==> config.mk <==
export PLATFORM = asap7
export DESIGN_NAME = sync_fifo_param_flat
export DESIGN_NICKNAME = d
export VERILOG_FILES = /design/src/rtl/sync_fifo_param_pkg.sv /design/src/rtl/sync_fifo_param_if.sv /design/src/rtl/sync_fifo_mem.sv /design/src/rtl/sync_fifo_param.sv /design/src/flat_wrapper.sv
export SDC_FILE = /design/constraint.sdc
export NUM_CORES = 1
export LEC_CHECK = 0
export BUFFER_PORTS_ARGS = -buffer_cell BUFx2_ASAP7_75t_R
export CAP_MARGIN = 25
export CORE_UTILIZATION = 60
export CORNER = BC
export DETAILED_ROUTE_END_ITERATION = 8
export PLACE_DENSITY = 0.9
export SKIP_CTS_REPAIR_TIMING = 1
export SYNTH_ARGS = -nofsm -noshare
export SYNTH_HDL_FRONTEND = slang
export SYNTH_SLANG_ARGS = --single-unit
==> constraint.sdc <==
# times in ps, capacitances in fF
create_clock -name clk -period 430 [get_ports clk]
set_clock_uncertainty 5 [all_clocks]
set_input_delay 64.5 -clock clk [delete_from_list [all_inputs] [get_ports clk]]
set_output_delay 64.5 -clock clk [all_outputs]
set_load 1 [all_outputs]
==> src/rtl/sync_fifo_param_pkg.sv <==
// Shared sizing helpers and read-mode constants for the single-clock FIFO.
package sync_fifo_param_pkg;

  localparam int unsigned FIFO_MODE_STD  = 0;
  localparam int unsigned FIFO_MODE_FWFT = 1;

  function automatic int unsigned fifo_depth(input int unsigned addr_size);
    return 32'd1 << addr_size;
  endfunction

  // One extra pointer bit separates full from empty after wrap-around.
  function automatic int unsigned fifo_ptr_w(input int unsigned addr_size);
    return addr_size + 32'd1;
  endfunction

endpackage

==> src/rtl/sync_fifo_param_if.sv <==
// Producer/consumer bus of the single-clock FIFO; slave is the FIFO side.
interface sync_fifo_param_if #(
  parameter int unsigned DATASIZE     = 8,
  parameter int unsigned ADDRESS_SIZE = 4
);
  logic                    flush;
  logic                    clr_err;
  logic                    wr_en;
  logic [DATASIZE-1:0]     wdata;
  logic                    rd_en;
  logic [DATASIZE-1:0]     rdata;
  logic                    full;
  logic                    empty;
  logic                    almost_full;
  logic                    almost_empty;
  logic [ADDRESS_SIZE:0]   count;
  logic                    overflow;
  logic                    underflow;

  modport master (
    output flush, clr_err, wr_en, wdata, rd_en,
    input  rdata, full, empty, almost_full, almost_empty, count, overflow, underflow
  );

  modport slave (
    input  flush, clr_err, wr_en, wdata, rd_en,
    output rdata, full, empty, almost_full, almost_empty, count, overflow, underflow
  );
endinterface

==> src/rtl/sync_fifo_mem.sv <==
// FIFO storage: synchronous write, asynchronous read, no reset.
module sync_fifo_mem #(
  parameter int unsigned DATASIZE     = 8,
  parameter int unsigned ADDRESS_SIZE = 4
) (
  input  logic                    clk,
  input  logic                    i_we,
  input  logic [ADDRESS_SIZE-1:0] i_waddr,
  input  logic [DATASIZE-1:0]     i_wdata,
  input  logic [ADDRESS_SIZE-1:0] i_raddr,
  output logic [DATASIZE-1:0]     o_rdata
);
  localparam int unsigned DEPTH = 1 << ADDRESS_SIZE;

  logic [DATASIZE-1:0] r_mem [DEPTH];

  always_ff @(posedge clk) begin
    if (i_we) r_mem[i_waddr] <= i_wdata;
  end

  assign o_rdata = r_mem[i_raddr];
endmodule

==> src/rtl/sync_fifo_param.sv <==
// Single-clock FIFO with occupancy count, threshold flags, sticky errors,
// synchronous flush and standard or first-word-fall-through read.
module sync_fifo_param
  import sync_fifo_param_pkg::*;
#(
  parameter int unsigned DATASIZE     = 8,
  parameter int unsigned ADDRESS_SIZE = 4,
  parameter int unsigned FWFT         = FIFO_MODE_STD,
  parameter int unsigned AF_LEVEL     = fifo_depth(ADDRESS_SIZE) - 4,
  parameter int unsigned AE_LEVEL     = 2
) (
  input  logic            clk,
  input  logic            rst_n,
  sync_fifo_param_if.slave bus
);
  localparam int unsigned DEPTH = fifo_depth(ADDRESS_SIZE);
  localparam int unsigned PW    = fifo_ptr_w(ADDRESS_SIZE);

  logic [PW-1:0]       r_wr_ptr, r_rd_ptr, r_count;
  logic [PW-1:0]       w_wr_ptr_d, w_rd_ptr_d;
  logic                r_overflow, r_underflow;
  logic                w_full, w_empty, w_wr_fire, w_rd_fire;
  logic [DATASIZE-1:0] w_mem_rdata;

  assign w_full    = (r_count == PW'(DEPTH));
  assign w_empty   = (r_count == '0);
  // Flush wins over both requests; acceptance is judged on pre-edge state.
  assign w_wr_fire = bus.wr_en & ~w_full  & ~bus.flush;
  assign w_rd_fire = bus.rd_en & ~w_empty & ~bus.flush;

  always_comb begin
    w_wr_ptr_d = r_wr_ptr + PW'(w_wr_fire);
    w_rd_ptr_d = r_rd_ptr + PW'(w_rd_fire);
    if (bus.flush) begin
      w_wr_ptr_d = '0;
      w_rd_ptr_d = '0;
    end
  end

  always_ff @(posedge clk or negedge rst_n) begin
    if (!rst_n) begin
      r_wr_ptr <= '0;
      r_rd_ptr <= '0;
      r_count  <= '0;
    end else begin
      r_wr_ptr <= w_wr_ptr_d;
      r_rd_ptr <= w_rd_ptr_d;
      r_count  <= w_wr_ptr_d - w_rd_ptr_d;
    end
  end

  // A set in the same cycle as clr_err wins by being assigned last.
  always_ff @(posedge clk or negedge rst_n) begin
    if (!rst_n) begin
      r_overflow  <= 1'b0;
      r_underflow <= 1'b0;
    end else begin
      if (bus.clr_err) begin
        r_overflow  <= 1'b0;
        r_underflow <= 1'b0;
      end
      if (!bus.flush && bus.wr_en && w_full)  r_overflow  <= 1'b1;
      if (!bus.flush && bus.rd_en && w_empty) r_underflow <= 1'b1;
    end
  end

  sync_fifo_mem #(
    .DATASIZE     (DATASIZE),
    .ADDRESS_SIZE (ADDRESS_SIZE)
  ) u_mem (
    .clk     (clk),
    .i_we    (w_wr_fire),
    .i_waddr (r_wr_ptr[ADDRESS_SIZE-1:0]),
    .i_wdata (bus.wdata),
    .i_raddr (r_rd_ptr[ADDRESS_SIZE-1:0]),
    .o_rdata (w_mem_rdata)
  );

  generate
    if (FWFT == FIFO_MODE_FWFT) begin : g_fwft
      assign bus.rdata = w_mem_rdata;
    end else begin : g_std
      logic [DATASIZE-1:0] r_rdata;
      always_ff @(posedge clk or negedge rst_n) begin
        if (!rst_n)         r_rdata <= '0;
        else if (w_rd_fire) r_rdata <= w_mem_rdata;
      end
      assign bus.rdata = r_rdata;
    end
  endgenerate

  assign bus.full         = w_full;
  assign bus.empty        = w_empty;
  assign bus.almost_full  = (r_count >= PW'(AF_LEVEL));
  assign bus.almost_empty = (r_count <= PW'(AE_LEVEL));
  assign bus.count        = r_count;
  assign bus.overflow     = r_overflow;
  assign bus.underflow    = r_underflow;
endmodule
==> src/flat_wrapper.sv <==
// flat-port wrapper written by rule: the top's interface ports become plain ports
module sync_fifo_param_flat import sync_fifo_param_pkg::*;
#(
  parameter int unsigned DATASIZE     = 8,
  parameter int unsigned ADDRESS_SIZE = 4,
  parameter int unsigned FWFT         = FIFO_MODE_STD,
  parameter int unsigned AF_LEVEL     = fifo_depth(ADDRESS_SIZE) - 4,
  parameter int unsigned AE_LEVEL     = 2
)
  (clk, rst_n, bus_flush, bus_clr_err, bus_wr_en, bus_wdata, bus_rd_en, bus_rdata, bus_full, bus_empty, bus_almost_full, bus_almost_empty, bus_count, bus_overflow, bus_underflow);
  sync_fifo_param_if #(.DATASIZE(DATASIZE), .ADDRESS_SIZE(ADDRESS_SIZE)) bus_i ();
  input  logic clk;
  input  logic rst_n;
  input wire logic [$bits(bus_i.flush)-1:0] bus_flush;
  input wire logic [$bits(bus_i.clr_err)-1:0] bus_clr_err;
  input wire logic [$bits(bus_i.wr_en)-1:0] bus_wr_en;
  input wire logic [$bits(bus_i.wdata)-1:0] bus_wdata;
  input wire logic [$bits(bus_i.rd_en)-1:0] bus_rd_en;
  output wire logic [$bits(bus_i.rdata)-1:0] bus_rdata;
  output wire logic [$bits(bus_i.full)-1:0] bus_full;
  output wire logic [$bits(bus_i.empty)-1:0] bus_empty;
  output wire logic [$bits(bus_i.almost_full)-1:0] bus_almost_full;
  output wire logic [$bits(bus_i.almost_empty)-1:0] bus_almost_empty;
  output wire logic [$bits(bus_i.count)-1:0] bus_count;
  output wire logic [$bits(bus_i.overflow)-1:0] bus_overflow;
  output wire logic [$bits(bus_i.underflow)-1:0] bus_underflow;
  assign bus_i.flush = bus_flush;
  assign bus_i.clr_err = bus_clr_err;
  assign bus_i.wr_en = bus_wr_en;
  assign bus_i.wdata = bus_wdata;
  assign bus_i.rd_en = bus_rd_en;
  assign bus_rdata = bus_i.rdata;
  assign bus_full = bus_i.full;
  assign bus_empty = bus_i.empty;
  assign bus_almost_full = bus_i.almost_full;
  assign bus_almost_empty = bus_i.almost_empty;
  assign bus_count = bus_i.count;
  assign bus_overflow = bus_i.overflow;
  assign bus_underflow = bus_i.underflow;
  sync_fifo_param #(.DATASIZE(DATASIZE), .ADDRESS_SIZE(ADDRESS_SIZE), .FWFT(FWFT), .AF_LEVEL(AF_LEVEL), .AE_LEVEL(AE_LEVEL)) u_core (.clk(clk), .rst_n(rst_n), .bus(bus_i));
endmodule
==> results of run 1 <==
-- worst max-delay path, stage by stage, from the launching register on --
cell	delay, ps
DFFASRHQNx1	50
AND5x2	36
OR3x2	49
OR2x2	31
XNOR2x2	20
NOR2x1	13
FAx1	29
OR2x2	25
OR5x1	33
OA21x2	14
OA31x2	19
MAJx2	21
XNOR2x1	9
-- final cells by class --
class,count,share of cell area (%)
clock inverter,5,0.4152
sequential,153,40.39
tap,98,2.466
tie,25,0.9436
clock buffer,26,4.731
multi-input combinational,541,45.56
inverter,82,3.133
timing repair buffer,36,2.365
-- registers in the layout (all words and copies together), names as in the netlist --
| signal | cells |
|---|---|
| u_core.bus.overflow | 1 |
| u_core.u_mem.r_mem | 128 |
| u_core.bus.rdata | 8 |
| u_core.bus.count | 5 |
| u_core.bus.underflow | 1 |
| u_core.r_wr_ptr | 5 |
| u_core.r_rd_ptr | 5 |
-- cells in the final DEF (no fill, tap or decap), drive strengths merged, types with 5 or more instances in the layout --
master     count
NAND2        107
DFFASRHQN     25
DFFHQN       128
NOR2          78
AND2          27
OR3           21
XNOR2          7
TIEHI         25
OAI21         17
AO21         114
AND4          11
OA21          68
BUF           62
OR2            5
INV           87
OA211         57
AND3          10
-- per-stage QoR --
stage | util (%) | hold WS (ps) | setup WS (ps)
2_1_floorplan | - | 37.99 | 85.26
3_3_place_gp | 62.29 | 39.07 | 56.46
3_5_place_dp | 62.29 | 39.25 | 50.94
4_1_cts | 65.67 | 7.665 | 60.47
5_1_grt | 65.67 | 6.875 | 47.09
6_report | 65.67 | 7.283 | 58.20
-- power by group --
group,leakage [uW],total [uW],internal (uW),switching (uW)
logic,0.0489,420,237,182
registers,0.0200,728,662,66.4
clock network,0.00563,584,366,219
total,0.0745,1730,1270,467
-- logic make-up (layout without fill, tap and decap cells) --
group	Yosys count	in the layout	synth area share, %
AO/OA/AOI/OAI	260	260	24.30
adder cells (fa/ha/maj)	3	3	0.5003
AND/OR/NAND/NOR	268	268	22.65
XOR/XNOR	10	10	1.514
other	1	25	0.04056
buffers and inverters	141	149	7.599
flip-flops	153	153	43.40
-- worst min path at each step --
stage / start / endpoint / slack, ps / depth (start not counted)
2_1_floorplan: u_core.u_mem.r_mem[10][3] / u_core.u_mem.r_mem[10][3] / 38 / 2
3_3_place_gp: u_core.u_mem.r_mem[10][3] / u_core.u_mem.r_mem[10][3] / 39 / 2
3_5_place_dp: u_core.u_mem.r_mem[10][3] / u_core.u_mem.r_mem[10][3] / 39 / 2
4_1_cts: rst_n / u_core.bus.rdata[6] / 8 / 1
5_1_grt: rst_n / u_core.bus.rdata[3] / 7 / 1
6_report: rst_n / u_core.bus.rdata[6] / 7 / 1
-- per-layer routing --
layer | vias to the layer above | global-route usage [%] | wire, um
M3 | 404 | 20.63 | 998
M7 | - | 0 | 0
M6 | 0 | 0 | 0
M1 | 2779 | - | -
M2 | 3823 | 23.02 | 694
M5 | 0 | 2.118 | 33
M4 | 39 | 2.462 | 199
==> flow_summary.json, run 1 <==
{
  "cts_sinks": 153,
  "fillers": 827,
  "clkTransAtPathRegs_ps": 12,
  "fin_cells": 966,
  "worst_setup_path_end_kind": "flop",
  "grt_pass1_vias": 6325,
  "holdCritPathClass": "input port to async pin",
  "clk_latency_ps": 64,
  "die_width_um": 15.41,
  "crit-reg2reg-launch": "u_core.bus.count[4]",
  "tns_ps": 0,
  "yosys-top-cells-area": "DFFHQNx1 (35%), AO21x1 (9.1%), DFFASRHQNx1 (8.8%)",
  "drc": 0,
  "routedWlPerCell_um": 1.994,
  "seqCellArea_um2": 46.80,
  "drive_gt1_share_pct": 28.57,
  "async_reset_ff_share_pct": 16.34,
  "startpoint": "u_core.bus.count[4]",
  "synth_common_cells": "DFFHQNx1 (128), AO21x1 (112), NAND2x1 (103), INVx1 (79), NOR2x1 (78)",
  "drtIter0Drc": 215,
  "yosys.cell_count.top_type": "DFFHQNx1",
  "powerDensity_nw_per_um2": 14950,
  "grt_usage_pct": 9.928,
  "synth-seq-cells": 153,
  "wl_mm": 1.926,
  "yosysWarnings": 1,
  "drtAntennaViolNets": 0,
  "synth_cell_types": 37,
  "yosysSeqAreaShare_pct": 43.40,
  "critPathKind": "flop to flop",
  "slew_violations": 0,
  "crit_end": "u_core.bus.count[4]",
  "rsz0062_at_grt": "false",
  "placed_area_um2": 109.9,
  "rr_endpoint": "u_core.bus.count[4]",
  "layout_min_cycle_time_ps": 371.8,
  "worst_slew_pin_slew_ps": 156.0,
  "dp.cells": 935,
  "ff2ff_path_depth": 12,
  "tritoncts": "built",
  "h-tree-depth": 4,
  "fin_crit_sh_pct": 86.47,
  "max_cap_viol_count": 0,
  "multi_input_area_um2": 52.79,
  "io_pins": 33,
  "gp_congestion": 0.6265,
  "firstDrtPassIters": 4,
  "p_leak_uw": 0.07449,
  "grt_max_degree": 60,
  "outcome": "completed",
  "die_h_um": 15.41,
  "dp_hpwl_mm": 1.241,
  "total_power_uw": 1732,
  "r2r_slack_ps": 58,
  "syn_inst": 836,
  "coreArea_um2": 176.5,
  "cts_max_path_buffers": 2,
  "grt_pass1_wl_mm": 3.074,
  "die_area_um2": 237.3,
  "vias": 7045,
  "setup_viol": 0,
  "ir_drop_uv": 3981,
  "synth_area_um2": 107.8,
  "cp.arrival_ps": 418,
  "synth_top_area_cell": "DFFHQNx1",
  "slew_headroom_pct": 51.26,
  "critPathLaunchType": "flop",
  "numPortBuffers": 32,
  "final_area_um2": 115.9,
  "fmax_mhz": 2690,
  "start_util_pct": 61.11,
  "avgSynthCellArea_um2": 0.1290,
  "cts_root_buf": "BUFx4",
  "yosys.area.top_type_share_pct": 34.61,
  "ys.flop_type": "DFFHQNx1",
  "diodes": 0,
  "worst-path-max-fanout": 20,
  "cp.required_ps": 476,
  "grt.overflow.total": 0,
  "syn_to_final_growth_pct": 7.463,
  "hold_violations": 0,
  "fin_nets": 872,
  "cts_buffers": 17,
  "num_rows": 49,
  "viasPerCell": 7.293
}
Power figures use the tool's default switching activity.
==> run 2, diff against run 1 <==
--- a/config.mk
+++ b/config.mk
@@ -7,11 +7,15 @@
 export LEC_CHECK = 0
 export BUFFER_PORTS_ARGS = -buffer_cell BUFx2_ASAP7_75t_R
 export CAP_MARGIN = 25
+export CORE_MARGIN = 2.5
 export CORE_UTILIZATION = 60
 export CORNER = BC
 export DETAILED_ROUTE_END_ITERATION = 8
 export PLACE_DENSITY = 0.9
+export SETUP_SLACK_MARGIN = 5.0
 export SKIP_CTS_REPAIR_TIMING = 1
 export SYNTH_ARGS = -nofsm -noshare
 export SYNTH_HDL_FRONTEND = slang
+export SYNTH_HIERARCHICAL = 1
+export SYNTH_MINIMUM_KEEP_SIZE = 0
 export SYNTH_SLANG_ARGS = --single-unit
==> run 2 against run 1 <==
- die area is 44% higher
- clock power is 3.9% higher
- global-route usage is 3.2 points lower
==> flow_summary.json, run 2 <==
{
  "cts_buffers": 17,
  "crit-reg2reg-launch": "u_core/bus.count[1]",
  "slew_violations": 0,
  "avgSynthCellArea_um2": 0.1330,
  "die_area_um2": 342.2,
  "seqCellArea_um2": 46.80,
  "clkTransAtPathRegs_ps": 11,
  "vias": 6775,
  "tns_ps": 0,
  "rsz0062_at_grt": "false",
  "max_cap_viol_count": 0,
  "ir_drop_uv": 4262,
  "setup_viol": 0,
  "yosys-top-cells-area": "DFFHQNx1 (34%), NAND2x1 (14%), OA21x2 (9.9%)",
  "critPathKind": "flop to flop",
  "cp.arrival_ps": 370,
  "worst_slew_pin_slew_ps": 189.1,
  "grt_pass1_wl_mm": 3.006,
  "drtAntennaViolNets": 0,
  "async_reset_ff_share_pct": 16.34,
  "fmax_mhz": 3062,
  "multi_input_area_um2": 50.04,
  "cts_sinks": 153,
  "drc": 0,
  "dp_hpwl_mm": 1.205,
  "yosysWarnings": 34,
  "tritoncts": "built",
  "numPortBuffers": 32,
  "outcome": "completed",
  "regMostFlops": "u_core/u_mem/r_mem",
  "synth_area_um2": 109.3,
  "io_pins": 33,
  "worst_setup_path_end_kind": "flop",
  "h-tree-depth": 4,
  "critPathLaunchType": "flop",
  "layout_commonest_cell": "NAND2x1",
  "synth_cell_types": 35,
  "timing.hold.ws_ps": 4.530,
  "start_util_pct": 61.45,
  "coreArea_um2": 177.9,
  "gp_congestion": 0.5447,
  "p_leak_uw": 0.07253,
  "yosysSeqAreaShare_pct": 42.81,
  "firstDrtPassIters": 4,
  "hold_violations": 0,
  "powerDensity_nw_per_um2": 14840,
  "slew_headroom_pct": 40.90,
  "grt_max_degree": 63,
  "wl_mm": 1.855,
  "drive_gt1_share_pct": 35.55,
  "grt_usage_pct": 6.724,
  "drtIter0Drc": 191,
  "synth_top_area_cell": "DFFHQNx1",
  "layout_min_cycle_time_ps": 326.6,
  "fin_crit_sh_pct": 75.96,
  "ys.flop_type": "DFFHQNx1",
  "fillers": 834,
  "diodes": 0,
  "cts_root_buf": "BUFx4",
  "grt.overflow.total": 0,
  "fin_nets": 848,
  "final_cell_mix": "NAND2x1 (176), DFFHQNx1 (128), OA21x2 (106)",
  "syn_inst": 822,
  "syn_to_final_growth_pct": 4.575,
  "worst-path-max-fanout": 20,
  "largest_register_ffs": 128,
  "yosys.area.top_type_share_pct": 34.14,
  "grt_pass1_vias": 6090,
  "synth-seq-cells": 153,
  "holdCritPathClass": "input port to async pin",
  "routedWlPerCell_um": 1.969,
  "clk_latency_ps": 63,
  "viasPerCell": 7.192,
  "cts_max_path_buffers": 2,
  "synth_common_cells": "NAND2x1 (176), DFFHQNx1 (128), OA21x2 (106), INVx1 (100), OA211x2 (64)",
  "num_rows": 49,
  "yosys.cell_count.top_type": "NAND2x1",
  "die_width_um": 18.50,
  "die_h_um": 18.50,
  "cp.required_ps": 473,
  "startpoint": "u_core/bus.count[1]"
}
==> run 2: layout make-up <==
cell class	instances	area share, %
inverters	104	4.056
flip-flops and latches	153	40.94
tie cells	25	0.9565
repair buffers	35	2.270
multi-input cells	496	43.77
clock buffers	30	5.446
clock inverters	1	0.06377
well taps	98	2.500
==> run 2: path summary, 6_finish.rpt <==
kind | cells past startpoint | end | slack (ps)
max | 9 | u_core/bus.count[4] | 103
min | 1 | u_core/r_wr_ptr[2] | 5
max reg2reg | 9 | u_core/bus.count[4] | 103
min reg2reg | 2 | u_core/u_mem/r_mem[9][7] | 40
max in group asynchronous | 1 | u_core/bus.rdata[3] | 388
min in group clk | 2 | u_core/bus.overflow | 13
==> run 2: power breakdown <==
part	internal, uW	switching [uW]	total [uW]
Sequential	653	65.0	718
Combinational	223	149	372
Clock	404	204	607
==> run 2: worst max-delay path, cell delays in order (launching register included) <==
cell and delay, ps:
DFFASRHQNx1 50, AND5x2 31, OR3x1 64, OR2x2 35
XNOR2x2 22, NOR2x1 13, FAx1 30, MAJx2 25
MAJx2 19, XNOR2x1 16
==> run 2: metrics by stage <==
step,instance area [um2],cells,worst slack [ps],total power [uW],util [%]
final,114.3,942,103.4,1697,64.27
after global routing,114.3,942,95.97,1742,64.27
after CTS,114.3,942,103.6,1700,64.27
after detailed placement,108.0,911,99.25,1104,60.72
after global placement,108.0,911,106.0,1102,60.72
after floorplan,110.4,846,149.1,1049,-
==> run 2: cell families (layout without fill, tap and decap cells) <==
| logic type | count (synthesis) | after routing | synth area share [%] |
|---|---|---|---|
| DFF | 153 | 153 | 42.81 |
| xor gates and xnor gates | 13 | 13 | 1.921 |
| buffers and inverters | 172 | 170 | 11.38 |
| AOI/OAI and AO/OA | 223 | 223 | 22.19 |
| and+or+nand+nor | 256 | 256 | 21.05 |
| other | 1 | 25 | 0.04001 |
| adders and majority gates | 4 | 4 | 0.6135 |
==> run 2: layer usage <==
metal,wire length (um),share of wire (%),global-route usage [%],up-vias
M5,38,2.0,1.721,0
M7,0,0,0,-
M4,219,12,1.915,44
M6,0,0,0,0
M2,726,39,15.84,3575
M3,870,47,13.14,468
M1,-,-,-,2688
==> run 3, diff against run 2 <==
--- a/config.mk
+++ b/config.mk
@@ -8,10 +8,10 @@
 export BUFFER_PORTS_ARGS = -buffer_cell BUFx2_ASAP7_75t_R
 export CAP_MARGIN = 25
 export CORE_MARGIN = 2.5
-export CORE_UTILIZATION = 60
+export CORE_UTILIZATION = 56
 export CORNER = BC
 export DETAILED_ROUTE_END_ITERATION = 8
-export PLACE_DENSITY = 0.9
+export PLACE_DENSITY = 0.88
 export SETUP_SLACK_MARGIN = 5.0
 export SKIP_CTS_REPAIR_TIMING = 1
 export SYNTH_ARGS = -nofsm -noshare
==> constraint.sdc (replaced) <==
# times in ps, capacitances in fF
create_clock -name clk -period 280 [get_ports clk]
set_clock_uncertainty 5 [all_clocks]
set_input_delay 42 -clock clk [delete_from_list [all_inputs] [get_ports clk]]
set_output_delay 42 -clock clk [all_outputs]
set_load 1 [all_outputs]
==> run 3 against run 2 <==
- fmax increased by 19%
- cell area rose by 2.8%
- die area grew 5.2%
- sequential power is 53% higher
- wire length increased by 0.86%
- clock power is 43% higher
==> flow_summary.json, run 3 (synthesized netlist as in run 2, its figures left out) <==
{
  "cts_root_buf": "BUFx4",
  "layout_commonest_cell": "NAND2x1",
  "critPathKind": "flop to flop",
  "vias": 6917,
  "powerDensity_nw_per_um2": 21690,
  "timing.hold.ws_ps": 3.413,
  "clkTransAtPathRegs_ps": 12,
  "regMostFlops": "u_core/u_mem/r_mem",
  "diodes": 0,
  "syn_to_final_growth_pct": 7.536,
  "routedWlPerCell_um": 1.899,
  "rsz0062_at_grt": "true",
  "dp_hpwl_mm": 1.238,
  "grt_max_degree": 33,
  "cts_max_path_buffers": 2,
  "grt_pass1_vias": 6225,
  "ir_drop_uv": 7054,
  "max_cap_viol_count": 0,
  "start_util_pct": 56.98,
  "drc": 0,
  "firstDrtPassIters": 4,
  "setup_viol": 0,
  "tns_ps": 0,
  "die_h_um": 18.97,
  "crit_path_top_delay_cell": "DFFASRHQNx1",
  "largest_register_ffs": 128,
  "grt_pass1_wl_mm": 2.992,
  "fmax_mhz": 3646,
  "slew_violations": 0,
  "final_cell_mix": "NAND2x1 (176), DFFHQNx1 (128), OA21x2 (106)",
  "num_rows": 51,
  "critPathLaunchType": "flop",
  "crit_path_cell_trace": "AND5x2 -> OR3x2 -> OR2x2 -> XNOR2x2 -> NOR2x2 -> FAx1 -> MAJx2 -> MAJx2 -> XNOR2x1",
  "cp.arrival_ps": 319,
  "worst_slew_pin_slew_ps": 61.71,
  "fin_crit_sh_pct": 97.95,
  "coreArea_um2": 191.8,
  "fillers": 900,
  "numPortBuffers": 32,
  "final_core_util_pct": 61.28,
  "holdCritPathClass": "input port to flop",
  "grt_usage_pct": 6.261,
  "cp.required_ps": 324,
  "die_area_um2": 359.9,
  "tritoncts": "built",
  "clk_latency_ps": 62,
  "io_pins": 33,
  "outcome": "completed",
  "max_stage_delay_ps": 50,
  "hold_violations": 0,
  "p_leak_uw": 0.07641,
  "r2r_slack_ps": 6,
  "layout_min_cycle_time_ps": 274.3,
  "drtAntennaViolNets": 0,
  "wl_mm": 1.871,
  "drtIter0Drc": 199,
  "slew_headroom_pct": 80.72,
  "fin_nets": 886,
  "worst-path-max-fanout": 5,
  "die_width_um": 18.97,
  "pre_cts_ws_ps": 4.182,
  "drive_gt1_share_pct": 38.84,
  "cp_common_cell": "MAJx2",
  "viasPerCell": 7.022,
  "cts_buffers": 17,
  "worst_setup_path_end_kind": "flop",
  "gp_congestion": 0.5399,
  "grt.overflow.total": 0,
  "cts_sinks": 153,
  "h-tree-depth": 4,
  "setup_slack_ps": 5.730
}
-- run 3: cell types whose count changed in the layout (fill, tap and decap cells not counted), sizes merged --
cell,before,now
INV,105,110
BUF,65,99
-- run 3: routing by layer --
metal  wire, um  track usage [%]
M2          745            14.55
M6            0                0
M5           39            1.731
M3          911            12.42
M4          174            1.643
M7            0                0
-- run 3: path summary, 6_finish.rpt --
path                       depth (start not counted)                       end                      from
setup / recovery                                   9       u_core/bus.count[4]       u_core/bus.count[0]
min in group asynchronous                          4        u_core/r_rd_ptr[3]                     rst_n
hold / removal                                     3        u_core/r_rd_ptr[3]                 bus_flush
max in group asynchronous                          5        u_core/r_wr_ptr[4]                     rst_n
setup reg to reg                                   9       u_core/bus.count[4]       u_core/bus.count[0]
hold reg to reg                                    2  u_core/u_mem/r_mem[4][1]  u_core/u_mem/r_mem[4][1]
-- run 3: cell type report --
type | count | area [um2] | area share [%]
sequential | 153 | 46.80 | 39.81
timing repair buffer | 73 | 5.992 | 5.097
tie | 25 | 1.094 | 0.9302
tap | 102 | 2.974 | 2.530
clock inverter | 6 | 0.5395 | 0.4589
inverter | 104 | 4.651 | 3.956
multi-input combinational | 496 | 50.18 | 42.69
clock buffer | 26 | 5.322 | 4.527
-- run 3: critical path: cells and delay by family, from the launching register on --
family	cells	cell delay, ps
simple gates	4	91
fa+ha+maj	3	74
flops	1	50
xor+xnor	2	39
-- run 3: metrics by stage --
| stage | instances | total power (uW) | instance area [um2] |
|---|---|---|---|
| after floorplan | 846 | 1611 | 110.4 |
| after global placement | 941 | 1701 | 110.6 |
| after detailed placement | 941 | 1707 | 110.6 |
| after CTS | 973 | 2564 | 116.5 |
| after global routing | 985 | 2613 | 117.6 |
| final | 985 | 2549 | 117.6 |
-- run 3: power breakdown --
group	switching (uW)	internal [uW]
clock	329	542
combinational	231	351
sequential	98.4	998
total	659	1890
